### src/rtl/xor_fold_arbiter.sv
// Purpose : round-robin arbiter that time-shares one DW->DW/2 XOR-fold datapath
//           between NREQ packet streams and emits one folded signature per packet.
// Latency : single-beat packet: valid seen in IDLE at cycle 0, beat accepted at
//           cycle 1, out_valid at cycle 2; next arbitration the cycle after the
//           output handshake.
// Backpressure: one packet in flight. req_ready is held low in IDLE and OUT. The
//           signature, its id and out_valid stay registered and stable until
//           out_ready is seen.
//
// Ports:
//   clk, rst_n                  clock, asynchronous active-low reset
//   req_valid/req_ready[NREQ]   per-requester beat handshake
//   req_data[NREQ*DW]           requester k on bits [k*DW +: DW]
//   req_last[NREQ]              final beat of a packet
//   out_valid/out_ready         signature handshake
//   out_data[OW], out_id[IDW]   packet signature and owning requester
//   out_beats[8]                accepted beats of the packet, saturating at 255
//                               (present only when XOR_FOLD_BEAT_CNT_EN is defined)
// Optional feature macro: XOR_FOLD_BEAT_CNT_EN

module xor_fold_arbiter #(
    parameter int NREQ = 2,
    parameter int DW   = 32,
    localparam int OW  = DW / 2,
    localparam int IDW = (NREQ > 1) ? $clog2(NREQ) : 1
) (
    input  logic               clk,
    input  logic               rst_n,
    input  logic [NREQ-1:0]    req_valid,
    output logic [NREQ-1:0]    req_ready,
    input  logic [NREQ*DW-1:0] req_data,
    input  logic [NREQ-1:0]    req_last,
    output logic               out_valid,
    input  logic               out_ready,
    output logic [OW-1:0]      out_data,
`ifdef XOR_FOLD_BEAT_CNT_EN
    output logic [7:0]         out_beats,
`endif
    output logic [IDW-1:0]     out_id
);

    typedef enum logic [1:0] {
        IDLE  = 2'd0,
        ACCUM = 2'd1,
        OUT   = 2'd2
    } state_t;

    state_t         state_q, state_d;
    logic [OW-1:0]  acc_q, acc_d;
    logic [IDW-1:0] grant_q, grant_d;
    logic [IDW-1:0] rr_ptr_q, rr_ptr_d;
    logic           out_valid_q, out_valid_d;
    logic [OW-1:0]  out_data_q, out_data_d;
    logic [IDW-1:0] out_id_q, out_id_d;

`ifdef XOR_FOLD_BEAT_CNT_EN
    logic [7:0]     beat_cnt_q, beat_cnt_d;
    logic [7:0]     out_beats_q, out_beats_d;
    logic [7:0]     beat_cnt_inc;
`endif

    logic [IDW-1:0] pick_idx;
    logic [DW-1:0]  gnt_data;
    logic [OW-1:0]  acc_next;

    function automatic logic [OW-1:0] fold(input logic [DW-1:0] w);
        return w[OW-1:0] ^ w[DW-1:OW];
    endfunction

    // Round-robin pick: first valid requester at or after rr_ptr, wrapping.
    always_comb begin
        int   idx;
        logic found;
        pick_idx = rr_ptr_q;
        found    = 1'b0;
        idx      = 0;
        for (int i = 0; i < NREQ; i++) begin
            idx = (int'(rr_ptr_q) + i) % NREQ;
            if (!found && req_valid[IDW'(idx)]) begin
                found    = 1'b1;
                pick_idx = IDW'(idx);
            end
        end
    end

    // Constant-index mux so that only the granted lane reaches the fold; X on
    // other lanes cannot leak into the accumulator.
    always_comb begin
        gnt_data = '0;
        for (int k = 0; k < NREQ; k++) begin
            if (grant_q == IDW'(k)) begin
                gnt_data = req_data[k*DW +: DW];
            end
        end
    end

    assign acc_next = acc_q ^ fold(gnt_data);

`ifdef XOR_FOLD_BEAT_CNT_EN
    assign beat_cnt_inc = (beat_cnt_q == 8'hFF) ? 8'hFF : beat_cnt_q + 8'd1;
`endif

    always_comb begin
        state_d     = state_q;
        acc_d       = acc_q;
        grant_d     = grant_q;
        rr_ptr_d    = rr_ptr_q;
        out_valid_d = out_valid_q;
        out_data_d  = out_data_q;
        out_id_d    = out_id_q;
        req_ready   = '0;
`ifdef XOR_FOLD_BEAT_CNT_EN
        beat_cnt_d  = beat_cnt_q;
        out_beats_d = out_beats_q;
`endif
        case (state_q)
            IDLE: begin
                if (|req_valid) begin
                    grant_d = pick_idx;
                    acc_d   = '0;
                    state_d = ACCUM;
`ifdef XOR_FOLD_BEAT_CNT_EN
                    beat_cnt_d = 8'd0;
`endif
                end
            end
            ACCUM: begin
                req_ready[grant_q] = 1'b1;
                // req_last only counts alongside a valid beat.
                if (req_valid[grant_q]) begin
                    acc_d = acc_next;
`ifdef XOR_FOLD_BEAT_CNT_EN
                    beat_cnt_d = beat_cnt_inc;
`endif
                    if (req_last[grant_q]) begin
                        state_d     = OUT;
                        out_valid_d = 1'b1;
                        out_data_d  = acc_next;
                        out_id_d    = grant_q;
`ifdef XOR_FOLD_BEAT_CNT_EN
                        out_beats_d = beat_cnt_inc;
`endif
                    end
                end
            end
            OUT: begin
                if (out_ready) begin
                    out_valid_d = 1'b0;
                    rr_ptr_d    = (grant_q == IDW'(NREQ - 1)) ? '0 : grant_q + 1'b1;
                    state_d     = IDLE;
                end
            end
            default: begin
                state_d = IDLE;
            end
        endcase
    end

    always_ff @(posedge clk or negedge rst_n) begin
        if (!rst_n) begin
            state_q     <= IDLE;
            acc_q       <= '0;
            grant_q     <= '0;
            rr_ptr_q    <= '0;
            out_valid_q <= 1'b0;
            out_data_q  <= '0;
            out_id_q    <= '0;
`ifdef XOR_FOLD_BEAT_CNT_EN
            beat_cnt_q  <= 8'd0;
            out_beats_q <= 8'd0;
`endif
        end else begin
            state_q     <= state_d;
            acc_q       <= acc_d;
            grant_q     <= grant_d;
            rr_ptr_q    <= rr_ptr_d;
            out_valid_q <= out_valid_d;
            out_data_q  <= out_data_d;
            out_id_q    <= out_id_d;
`ifdef XOR_FOLD_BEAT_CNT_EN
            beat_cnt_q  <= beat_cnt_d;
            out_beats_q <= out_beats_d;
`endif
        end
    end

    assign out_valid = out_valid_q;
    assign out_data  = out_data_q;
    assign out_id    = out_id_q;
`ifdef XOR_FOLD_BEAT_CNT_EN
    assign out_beats = out_beats_q;
`endif

endmodule

### config.mk
export PLATFORM = asap7
export DESIGN_NAME = xor_fold_arbiter
export DESIGN_NICKNAME = d
export VERILOG_FILES = /design/src/rtl/xor_fold_arbiter.sv
export SDC_FILE = /design/constraint.sdc
export NUM_CORES = 1
export LEC_CHECK = 0
export ABC_AREA = 1
export BUFFER_PORTS_ARGS = -buffer_cell BUFx2_ASAP7_75t_R
export CAP_MARGIN = 20
export CORE_ASPECT_RATIO = 1.75
export CORE_UTILIZATION = 52
export CORNER = BC
export CTS_CLUSTER_DIAMETER = 30
export DETAILED_ROUTE_END_ITERATION = 8
export MAX_ROUTING_LAYER = M5
export PLACE_DENSITY_LB_ADDON = 0.1
export SLEW_MARGIN = 20
export SYNTH_ARGS = -nofsm -noshare
export SYNTH_HDL_FRONTEND = slang
export SYNTH_SLANG_ARGS = --single-unit
### constraint.sdc
# times in ps, capacitances in fF
create_clock -name clk -period 170 [get_ports clk]
set_input_delay 34 -clock clk [delete_from_list [all_inputs] [get_ports clk]]
set_output_delay 34 -clock clk [all_outputs]
set_load 1 [all_outputs]
==> metrics.txt, run 1 <==
status=finished with violations; failing checks=setup timing; total CTS buffers=5; Synth Warn #=1; Horiz. Die Dim=10.0 um; logic gate share of total power=76.0%; Storage cell area=14.4 um^2; CTS Buffer Depth=2; Max Slew Vio Count=0; Final Setup Violations=38; share of post-route cells with drive strength above 1=29.4%; Netlist Area Pre-Place=58.6 um^2; Register-to-Register Setup Slack=-22 ps; DRT M2 WL=382 um; switch share=51.6%; gr usage total=12.7%; post-synth top area share=24.6%; Max Freq=5.20 GHz; area of the core=110 um^2; Hold Startpoint=out_ready; global placement routability congestion=0.598; final worst path period share=113%; unrepaired setup endpoints after global routing=true; CP Capture Type=flop; cell count after synthesis=510; Worst slew margin=80.5%; Hold Path Class=input port to flop; TritonCTS clock tree=done; Tmin final=192 ps; TritonCTS Sinks=38; Final WS setup=-22.4 ps; Power Total=3.65 mW; Finished Layout Cells=771; flip-flop and latch count after synthesis=38; Initial Util=53.3%; Critical Path Start Type=flop; Least-Margin Pin Slew=62.5 ps; Pwr Density=48200 mW/mm^2; cell-internal power=1.77 mW; Worst Path Required=199 ps; share of the yosys chip area belonging to registers=24.6%; GRT Residual Overflow=0; Worst Skew=2.19 ps; largest net degree at the start of global routing=24; final count of hold timing violations=0; Worst EP arrival=221 ps; P_leak=41.5 nW; Critical R2R Launch=grant_q; Layout Nets=739; max-cap check violation count=0; drt initial violations=40; HPWL Detailed=1.02 mm; vias in the first global route=4598; TNS Setup=-442 ps; routed length per instance=1.58 um; Antenna Cells=0; kind of critical path=flop to flop; Fillers=646; Clk network pwr share=7.1%; DRC=0; Commonest cells post-synth=INVx1 (120), NAND2x1 (111), OAI21x1 (81); ys flop type=DFFASRHQNx1; root buffer cell=BUFx4; worst vdd ir=14.6 mV; Finished Cell Area=75.8 um^2; top cells by area, synth=DFFASRHQNx1 (25%), NAND2x1 (17%), OAI21x1 (16%); CP Max Fanout=18; post-synth cell types=23; P&R area growth vs syn=29.4%; multi-input logic area=37.6 um^2; Hold Crit Endpoint=state_q[1]; final WL=1.22 mm; Psw=1.88 mW; reg2reg path depth=8; IO Pins=91; most frequent cell after synthesis=INVx1; dpl cells=752; WL M3=714 um; Hold Crit Depth=3; htree depth=2; post-layout util=68.9%; number of buffers added on ports=90; M4 routed WL=81 um; global-route wire length before repair=2.05 mm; r2r endpoint=acc_q[13]; Vias/cell=5.75; Worst-path clk slew=18 ps; Post-Place Setup Slack=-16.5 ps; ys async rst share=100%; Seq pwr share=16.9%; post-route antenna net violation count=0; DR pass1 iterations=4; Die Span Y=16.0 um; Skew-Pair Late Insertion Delay=42 ps; row cnt=51; Placed Area=71.3 um^2; die area=161 um^2; syn avg cell area=0.115 um^2; largest area contributor in the netlist=DFFASRHQNx1; worst hold margin=7.62 ps; Vias=4432
final cells by class:
| class | instances | share of cell area (%) |
|---|---|---|
| sequential | 38 | 19.0 |
| timing repair inverter | 1 | 0.192 |
| multi-input combinational | 328 | 49.6 |
| timing repair buffer | 133 | 16.4 |
| clock buffer | 8 | 1.31 |
| tie | 38 | 2.19 |
| inverter | 123 | 7.37 |
| tap | 102 | 3.92 |
logic make-up (layout without fill, tap and decap cells):
logic type | Yosys count | after routing | share of synthesized area, %
AOI/OAI and AO/OA | 137 | 137 | 27.0
buffers and inverters | 143 | 265 | 13.4
DFF | 38 | 38 | 24.6
other | 1 | 38 | 0.0746
and+or+nand+nor | 191 | 191 | 35.0
worst max-delay path: stages (launching register included):
cell,delay [ps]
DFFASRHQNx1,47
BUFx6f,18
INVx6,8
BUFx12f,16
NAND2x2,22
AOI21x1,11
NOR3x1,14
OAI21x1,12
NAND2x2,10
sequential cells by signal, summed over array words and instances (netlist names):
| register | flops |
|---|---|
| out_id | 1 |
| out_data | 16 |
| out_valid | 1 |
| state_q | 2 |
| acc_q | 16 |
| grant_q | 1 |
| rr_ptr_q | 1 |
repair_timing:
action                     4_1_cts  5_1_grt
setup endpoints to repair       38       38
pin swaps                       11       18
setup buffers                    4        1
hold buffers                     1        0
gates cloned                     3        2
hold endpoints to repair        15        0
resized for setup               34       17
how the worst max path moves through the flow:
stage	depth (start not counted)	to	start	slack, ps
CTS	5	req_ready[0]	grant_q	-14
finish	8	acc_q[13]	grant_q	-22
floorplan	10	acc_q[10]	grant_q	-16
detailed placement	9	acc_q[6]	grant_q	-17
global placement	9	acc_q[14]	grant_q	-14
global route	8	acc_q[13]	grant_q	-24
layout by cell type, fill, tap and decap left out:
cell and n:
BUFx12 1, OA22x2 1, INVx8 2, BUFx4 5, AOI21x1 48, NAND2x2 44
BUFx12f 6, TIEHIx1 38, NOR2x2 2, NAND3x1 16, BUFx8 1, INVx6 1
NAND2x1 90, NOR2x1 20, AND2x2 2, BUFx2 91, BUFx4f 1, AO21x1 6
OA21x2 1, NOR3x1 16, AND2x4 1, INVx2 2, BUFx3 18, OAI21x1 81
DFFASRHQNx1 38, BUFx6f 18, INVx1 119
metal layers:
metal / up-vias / GRT usage, % / share of wire (%)
M2: 2376 / 18.0 / 31
M5: 0 / 2.68 / 3.5
M4: 47 / 2.13 / 6.6
M6: 0 / - / 0
M1: 1833 / - / -
M3: 176 / 23.7 / 58
M7: - / - / 0
power groups by stage:
stage | sequential, mW | clock [mW] | combinational [mW]
floorplan | 0.613 | 0 | 2.07
global placement | 0.621 | 0 | 2.47
detailed placement | 0.623 | 0 | 2.50
CTS | 0.617 | 0.260 | 2.69
global route | 0.624 | 0.270 | 2.90
finish | 0.616 | 0.260 | 2.78
Power figures use the tool's default switching activity.
==> run 2: changes to the inputs <==
--- a/config.mk
+++ b/config.mk
@@ -5,11 +5,12 @@
 export SDC_FILE = /design/constraint.sdc
 export NUM_CORES = 1
 export LEC_CHECK = 0
-export ABC_AREA = 1
+export ABC_AREA = 0
+export ABC_CLOCK_PERIOD_IN_PS = 170
 export BUFFER_PORTS_ARGS = -buffer_cell BUFx2_ASAP7_75t_R
 export CAP_MARGIN = 20
 export CORE_ASPECT_RATIO = 1.75
-export CORE_UTILIZATION = 52
+export CORE_UTILIZATION = 49
 export CORNER = BC
 export CTS_CLUSTER_DIAMETER = 30
 export DETAILED_ROUTE_END_ITERATION = 8
==> run 2 against run 1 <==
- the run still ends with setup timing unresolved
- design area down 23%
- synthesized cell count shrank 45%
- non-clock buffer count decreased by 4
- sequential cell count unchanged
- wire length is 26% lower
- fmax grew 2.6%
- setup slack improved by 4.8 ps
- core utilization is 0.70 points lower
- hold slack worse by 2.9 ps
- synthesized area decreased by 26%
- first-iteration DRC count grew 68%
- critical endpoint is now req_ready[0]
- largest cell class unchanged
- highest routed layer unchanged
==> metrics.txt, run 2 <==
status=finished with violations; failing checks=setup timing; Skew-Pair Late Insertion Delay=42 ps; Die Span Y=14.4 um; most frequent cell after synthesis=DFFASRHQNx1; worst vdd ir=9.77 mV; P_leak=32.7 nW; Initial Util=50.3%; TritonCTS Sinks=38; syn avg cell area=0.155 um^2; final WL=899 um; Worst slew margin=56.0%; Power Total=2.59 mW; share of post-route cells with drive strength above 1=46.6%; most frequent cells in the layout=BUFx2 (88), DFFASRHQNx1 (38), TIEHIx1 (38); P&R area growth vs syn=35.5%; CTS Buffer Depth=2; Critical path origin=grant_q; post-synth cell types=28; die area=131 um^2; gr usage total=11.4%; global-route wire length before repair=1.45 mm; max-cap check violation count=0; kind of critical path=flop to output pin; Least-Margin Pin Slew=141 ps; IO Pins=91; post-synth top area share=33.3%; TritonCTS clock tree=done; Vias=3198; CP Max Fanout=3; global placement routability congestion=0.540; largest net degree at the start of global routing=39; post-route antenna net violation count=0; Final Setup Violations=29; slowest CP cell=DFFASRHQNx1; Hold Path Class=input port to async pin; Tmin final=188 ps; DRC=0; Max Slew Vio Count=0; family with the most delay on the worst path=flip-flops; Worst EP arrival=154 ps; Crit path largest cell delay=52 ps; Max Freq=5.33 GHz; Layout Nets=506; Pwr Density=44200 mW/mm^2; root buffer cell=BUFx4; row cnt=45; routed length per instance=1.71 um; ys async rst share=100%; vias in the first global route=3226; total CTS buffers=5; Critical R2R Launch=grant_q; largest area contributor in the netlist=DFFASRHQNx1; CP bufs+invs=3; Synth Warn #=1; Netlist Area Pre-Place=43.3 um^2; Worst Skew=2.14 ps; Vias/cell=6.08; Antenna Cells=0; CP Capture Type=output pin; DR pass1 iterations=2; Critical Path Start Type=flop; final count of hold timing violations=0; Worst Path Required=136 ps; Commonest cells post-synth=DFFASRHQNx1 (38), INVx1 (36), OR3x1 (35); area of the core=85.9 um^2; TNS Setup=-284 ps; flip-flop and latch count after synthesis=38; unrepaired setup endpoints after global routing=true; GRT Residual Overflow=0; cell count after synthesis=279; Final WS setup=-17.6 ps; Horiz. Die Dim=9.10 um; number of buffers added on ports=90; Fillers=478; share of the yosys chip area belonging to registers=33.3%; Worst-path clk slew=19 ps; most common cell after layout, fill and taps aside=BUFx2; drt initial violations=67; Hold Buf Count CTS=0; HPWL Detailed=724 um; final worst path period share=110%; CP Cell Sequence=BUFx3, BUFx6f, AND3x1, BUFx3; ys flop type=DFFASRHQNx1; top cells by area, synth=DFFASRHQNx1 (33%), NAND3x1 (12%), AO31x2 (8.6%); htree depth=2; cell mode on critical path=BUFx3
run 2: cell count changes after synthesis, sizes merged, moves of 4 or more:
cell   change
NAND2    -130
INV       -86
OAI21     -64
AOI21     -47
OR3       +35
NOR2      -21
NAND3     +17
AND4      +16
AO31      +16
NOR3      -16
OAI22     +16
XNOR2     +16
XOR2      +16
AND3       +4
run 2: routing by layer:
metal	global-route usage (%)	part of all wire (%)	up-vias	wire, um
M1	-	-	1251	-
M2	17.5	33	1714	301
M3	19.1	54	176	482
M4	2.24	6.9	57	62
M5	3.52	5.9	0	53
M6	-	0	0	0
M7	-	0	-	0
run 2: cells by family (layout without fill, tap and decap cells):
kind of cell / after synthesis / after routing / share of synthesized area, %
and+or+nand+nor: 96 / 96 / 26.0
other: 1 / 38 / 0.101
xor gates and xnor gates: 32 / 32 / 11.9
DFF: 38 / 38 / 33.3
buffers and inverters: 54 / 174 / 7.99
AOI/OAI and AO/OA: 58 / 58 / 20.8
run 2: final timing paths:
check	end	slack, ps	cells after the start
max	req_ready[0]	-18	4
min	rr_ptr_q	5	1
max reg2reg	state_q[0]	-17	7
min reg2reg	out_valid	39	1
max in group asynchronous	out_data[4]	128	1
min in group clk	state_q[1]	10	3
run 2: repair_timing:
item | in CTS | in global routing
resized for setup | 33 | 10
gates cloned | 3 | 1
pin swaps | 11 | 10
setup buffers | 7 | 3
setup endpoints to repair | 38 | 38
run 2: layout make-up:
cell class	instances	area, um^2	area share (%)
sequential	38	14.4	24.6
multi-input combinational	186	25.6	43.7
clock inverter	1	0.0875	0.149
tie	38	1.66	2.84
timing repair buffer	129	11.7	19.9
tap	90	2.62	4.48
inverter	37	1.65	2.81
clock buffer	7	0.919	1.57
run 2: where the power goes:
part	switching [mW]	internal (mW)	leakage [nW]	total [mW]
Combinational	0.826	0.819	27.6	1.65
Sequential	0.160	0.525	4.29	0.685
Clock	0.119	0.140	0.826	0.259
Total	1.11	1.48	32.7	2.59
run 2: through the flow:
step	cells	cell area (um^2)	util (%)	setup slack (ps)	hold WS, ps
final	526	58.6	68.2	-17.6	4.74
after global placement	505	55.1	64.1	-9.58	38.5
after detailed placement	505	55.1	64.1	-12.3	38.6
after CTS	523	58.1	67.7	-17.9	9.41
after global routing	526	58.6	68.2	-21.6	8.75
after floorplan	316	45.1	-	-8.97	17.1
run 2: worst reg2reg max path: stages (launching register included):
cell and delay [ps]:
DFFASRHQNx1 52, BUFx3 22, BUFx6f 13, AND2x4 13, AO21x2 28, BUFx3 18
NAND2x1 8, OA211x2 20
==> run 3: changes to the inputs <==
--- a/config.mk
+++ b/config.mk
@@ -14,6 +14,7 @@
 export CORNER = BC
 export CTS_CLUSTER_DIAMETER = 30
 export DETAILED_ROUTE_END_ITERATION = 8
+export GPL_TIMING_DRIVEN = 0
 export MAX_ROUTING_LAYER = M5
 export PLACE_DENSITY_LB_ADDON = 0.1
 export SLEW_MARGIN = 20
==> run 3 against run 2 <==
- the flow still finishes with violations (setup timing)
- clock skew about the same
- wire length up 11%
- sequential share of layout area about the same
- non-clock buffer count unchanged
- critical path type is now flop to flop
- largest cell class unchanged
==> metrics.txt, run 3 (synthesis gave the netlist of run 2 again) <==
status=finished with violations; failing checks=setup timing; Pwr Density=44100 mW/mm^2; row cnt=45; Critical path origin=grant_q; Max Freq=5.24 GHz; reg2reg path depth=8; Final Setup Violations=38; Hold Crit Endpoint=state_q[1]; root buffer cell=BUFx4; CP Max Fanout=6; TritonCTS clock tree=done; routed length per instance=1.90 um; final WL=1.00 mm; CP Cell Sequence=BUFx6f, BUFx4f, AND2x4, AO21x2, BUFx6f, BUFx6f, NAND2x1, OA211x2; Psw=1.14 mW; Worst slew margin=58.5%; Power Total=2.58 mW; Max Slew Vio Count=0; Critical Path Start Type=flop; family with the most delay on the worst path=buffers and inverters; Clk network pwr share=7.9%; Crit path largest cell delay=52 ps; worst hold margin=6.95 ps; cell mode on critical path=BUFx6f; CTS Buffer Depth=2; Seq pwr share=26.6%; Worst-path clk slew=17 ps; Initial Util=50.3%; global-route wire length before repair=1.56 mm; IO Pins=91; share of post-route cells with drive strength above 1=45.2%; worst vdd ir=9.91 mV; Hold Buf Count CTS=0; Register-to-Register Setup Slack=-21 ps; cell-internal power=1.44 mW; Antenna Cells=0; DRC=0; final worst path period share=112%; post-route antenna net violation count=0; largest net degree at the start of global routing=39; final count of hold timing violations=0; slowest CP cell=DFFASRHQNx1; most frequent cells in the layout=BUFx2 (91), DFFASRHQNx1 (38), TIEHIx1 (38); Vias/cell=6.33; GRT Residual Overflow=0; global placement routability congestion=0.571; TritonCTS Sinks=38; Fillers=494; HPWL Detailed=736 um; Worst Path Required=200 ps; Critical R2R Launch=grant_q; max-cap check violation count=0; htree depth=2; Worst Skew=2.14 ps; post-layout util=68.2%; Final WS setup=-20.8 ps; Horiz. Die Dim=9.10 um; CP Capture Type=flop; Skew-Pair Late Insertion Delay=42 ps; Layout Nets=506; most common cell after layout, fill and taps aside=BUFx2; drt initial violations=68; Least-Margin Pin Slew=133 ps; Hold Crit Depth=3; die area=131 um^2; DR pass1 iterations=3; kind of critical path=flop to flop; total CTS buffers=5; switch share=44.1%; P&R area growth vs syn=35.5%; unrepaired setup endpoints after global routing=true; Worst EP arrival=221 ps; P_leak=32.7 nW; Hold Path Class=input port to flop; r2r endpoint=state_q[0]; gr usage total=12.5%; logic gate share of total power=65.5%; area of the core=85.9 um^2; Vias=3327; number of buffers added on ports=90; Die Span Y=14.4 um; CP bufs+invs=4; vias in the first global route=3367; Tmin final=191 ps; Hold Startpoint=out_ready
==> run 3: cell types whose count changed in the layout (fill, tap and decap cells not counted), moves of 3 or more <==
cell,change
BUFx6f,-5
AND4x1,+4
AND4x2,-4
BUFx12f,+4
BUFx2,+3
==> run 3: per-stage QoR <==
step / TNS (ps) / std cells / cell area, um^2 / worst slack [ps]
2_1_floorplan: -182 / 316 / 45.1 / -8.97
3_3_place_gp: -496 / 496 / 54.2 / -22.2
3_5_place_dp: -529 / 496 / 54.2 / -23.2
4_1_cts: -597 / 525 / 58.4 / -20.0
5_1_grt: -776 / 526 / 58.6 / -23.0
6_report: -679 / 526 / 58.6 / -20.8
==> run 3: how the worst max path moves through the flow <==
stage	endpoint	slack [ps]	cells after the start
finish	state_q[0]	-21	8
global route	req_ready[0]	-23	4
CTS	req_ready[0]	-20	4
detailed placement	out_valid	-23	7
global placement	out_valid	-22	7
floorplan	acc_q[10]	-9	7
==> run 3: tightest hold or removal path: cells and delay by family <==
| family | cells | cell delay (ps) |
|---|---|---|
| buffers and inverters | 1 | 11 |
| AND/OR/NAND/NOR | 2 | 17 |
==> run 3: final cells by class <==
type / count / area (um^2) / share of cell area (%)
Tap cell: 90 / 2.62 / 4.48
Timing Repair Buffer: 114 / 9.48 / 16.2
Inverter: 37 / 1.65 / 2.81
Clock buffer: 7 / 0.656 / 1.12
Sequential cell: 38 / 14.4 / 24.6
Clock inverter: 1 / 0.0729 / 0.124
Buffer: 15 / 2.61 / 4.45
Tie cell: 38 / 1.66 / 2.84
Multi-Input combinational cell: 186 / 25.5 / 43.4
==> run 3: metal layers <==
layer	global-route usage, %	wire length, um
M4	2.27	62
M6	-	0
M5	3.58	53
M3	22.8	580
M2	17.2	304
M7	-	0
==> run 3: repair_timing <==
action | 4_1_cts | 5_1_grt
cloned | 3 | 0
endpoints found under the setup margin | 37 | 38
pin swaps | 2 | 8
resized for setup | 31 | 1
setup buffers | 20 | 1
==> run 3: power by group through the flow <==
stage | logic [mW] | registers [mW] | clock network, mW
6_report | 1.69 | 0.687 | 0.203
3_5_place_dp | 1.42 | 0.698 | 0
2_1_floorplan | 1.16 | 0.676 | 0
4_1_cts | 1.67 | 0.686 | 0.205
5_1_grt | 1.75 | 0.698 | 0.214
3_3_place_gp | 1.41 | 0.693 | 0
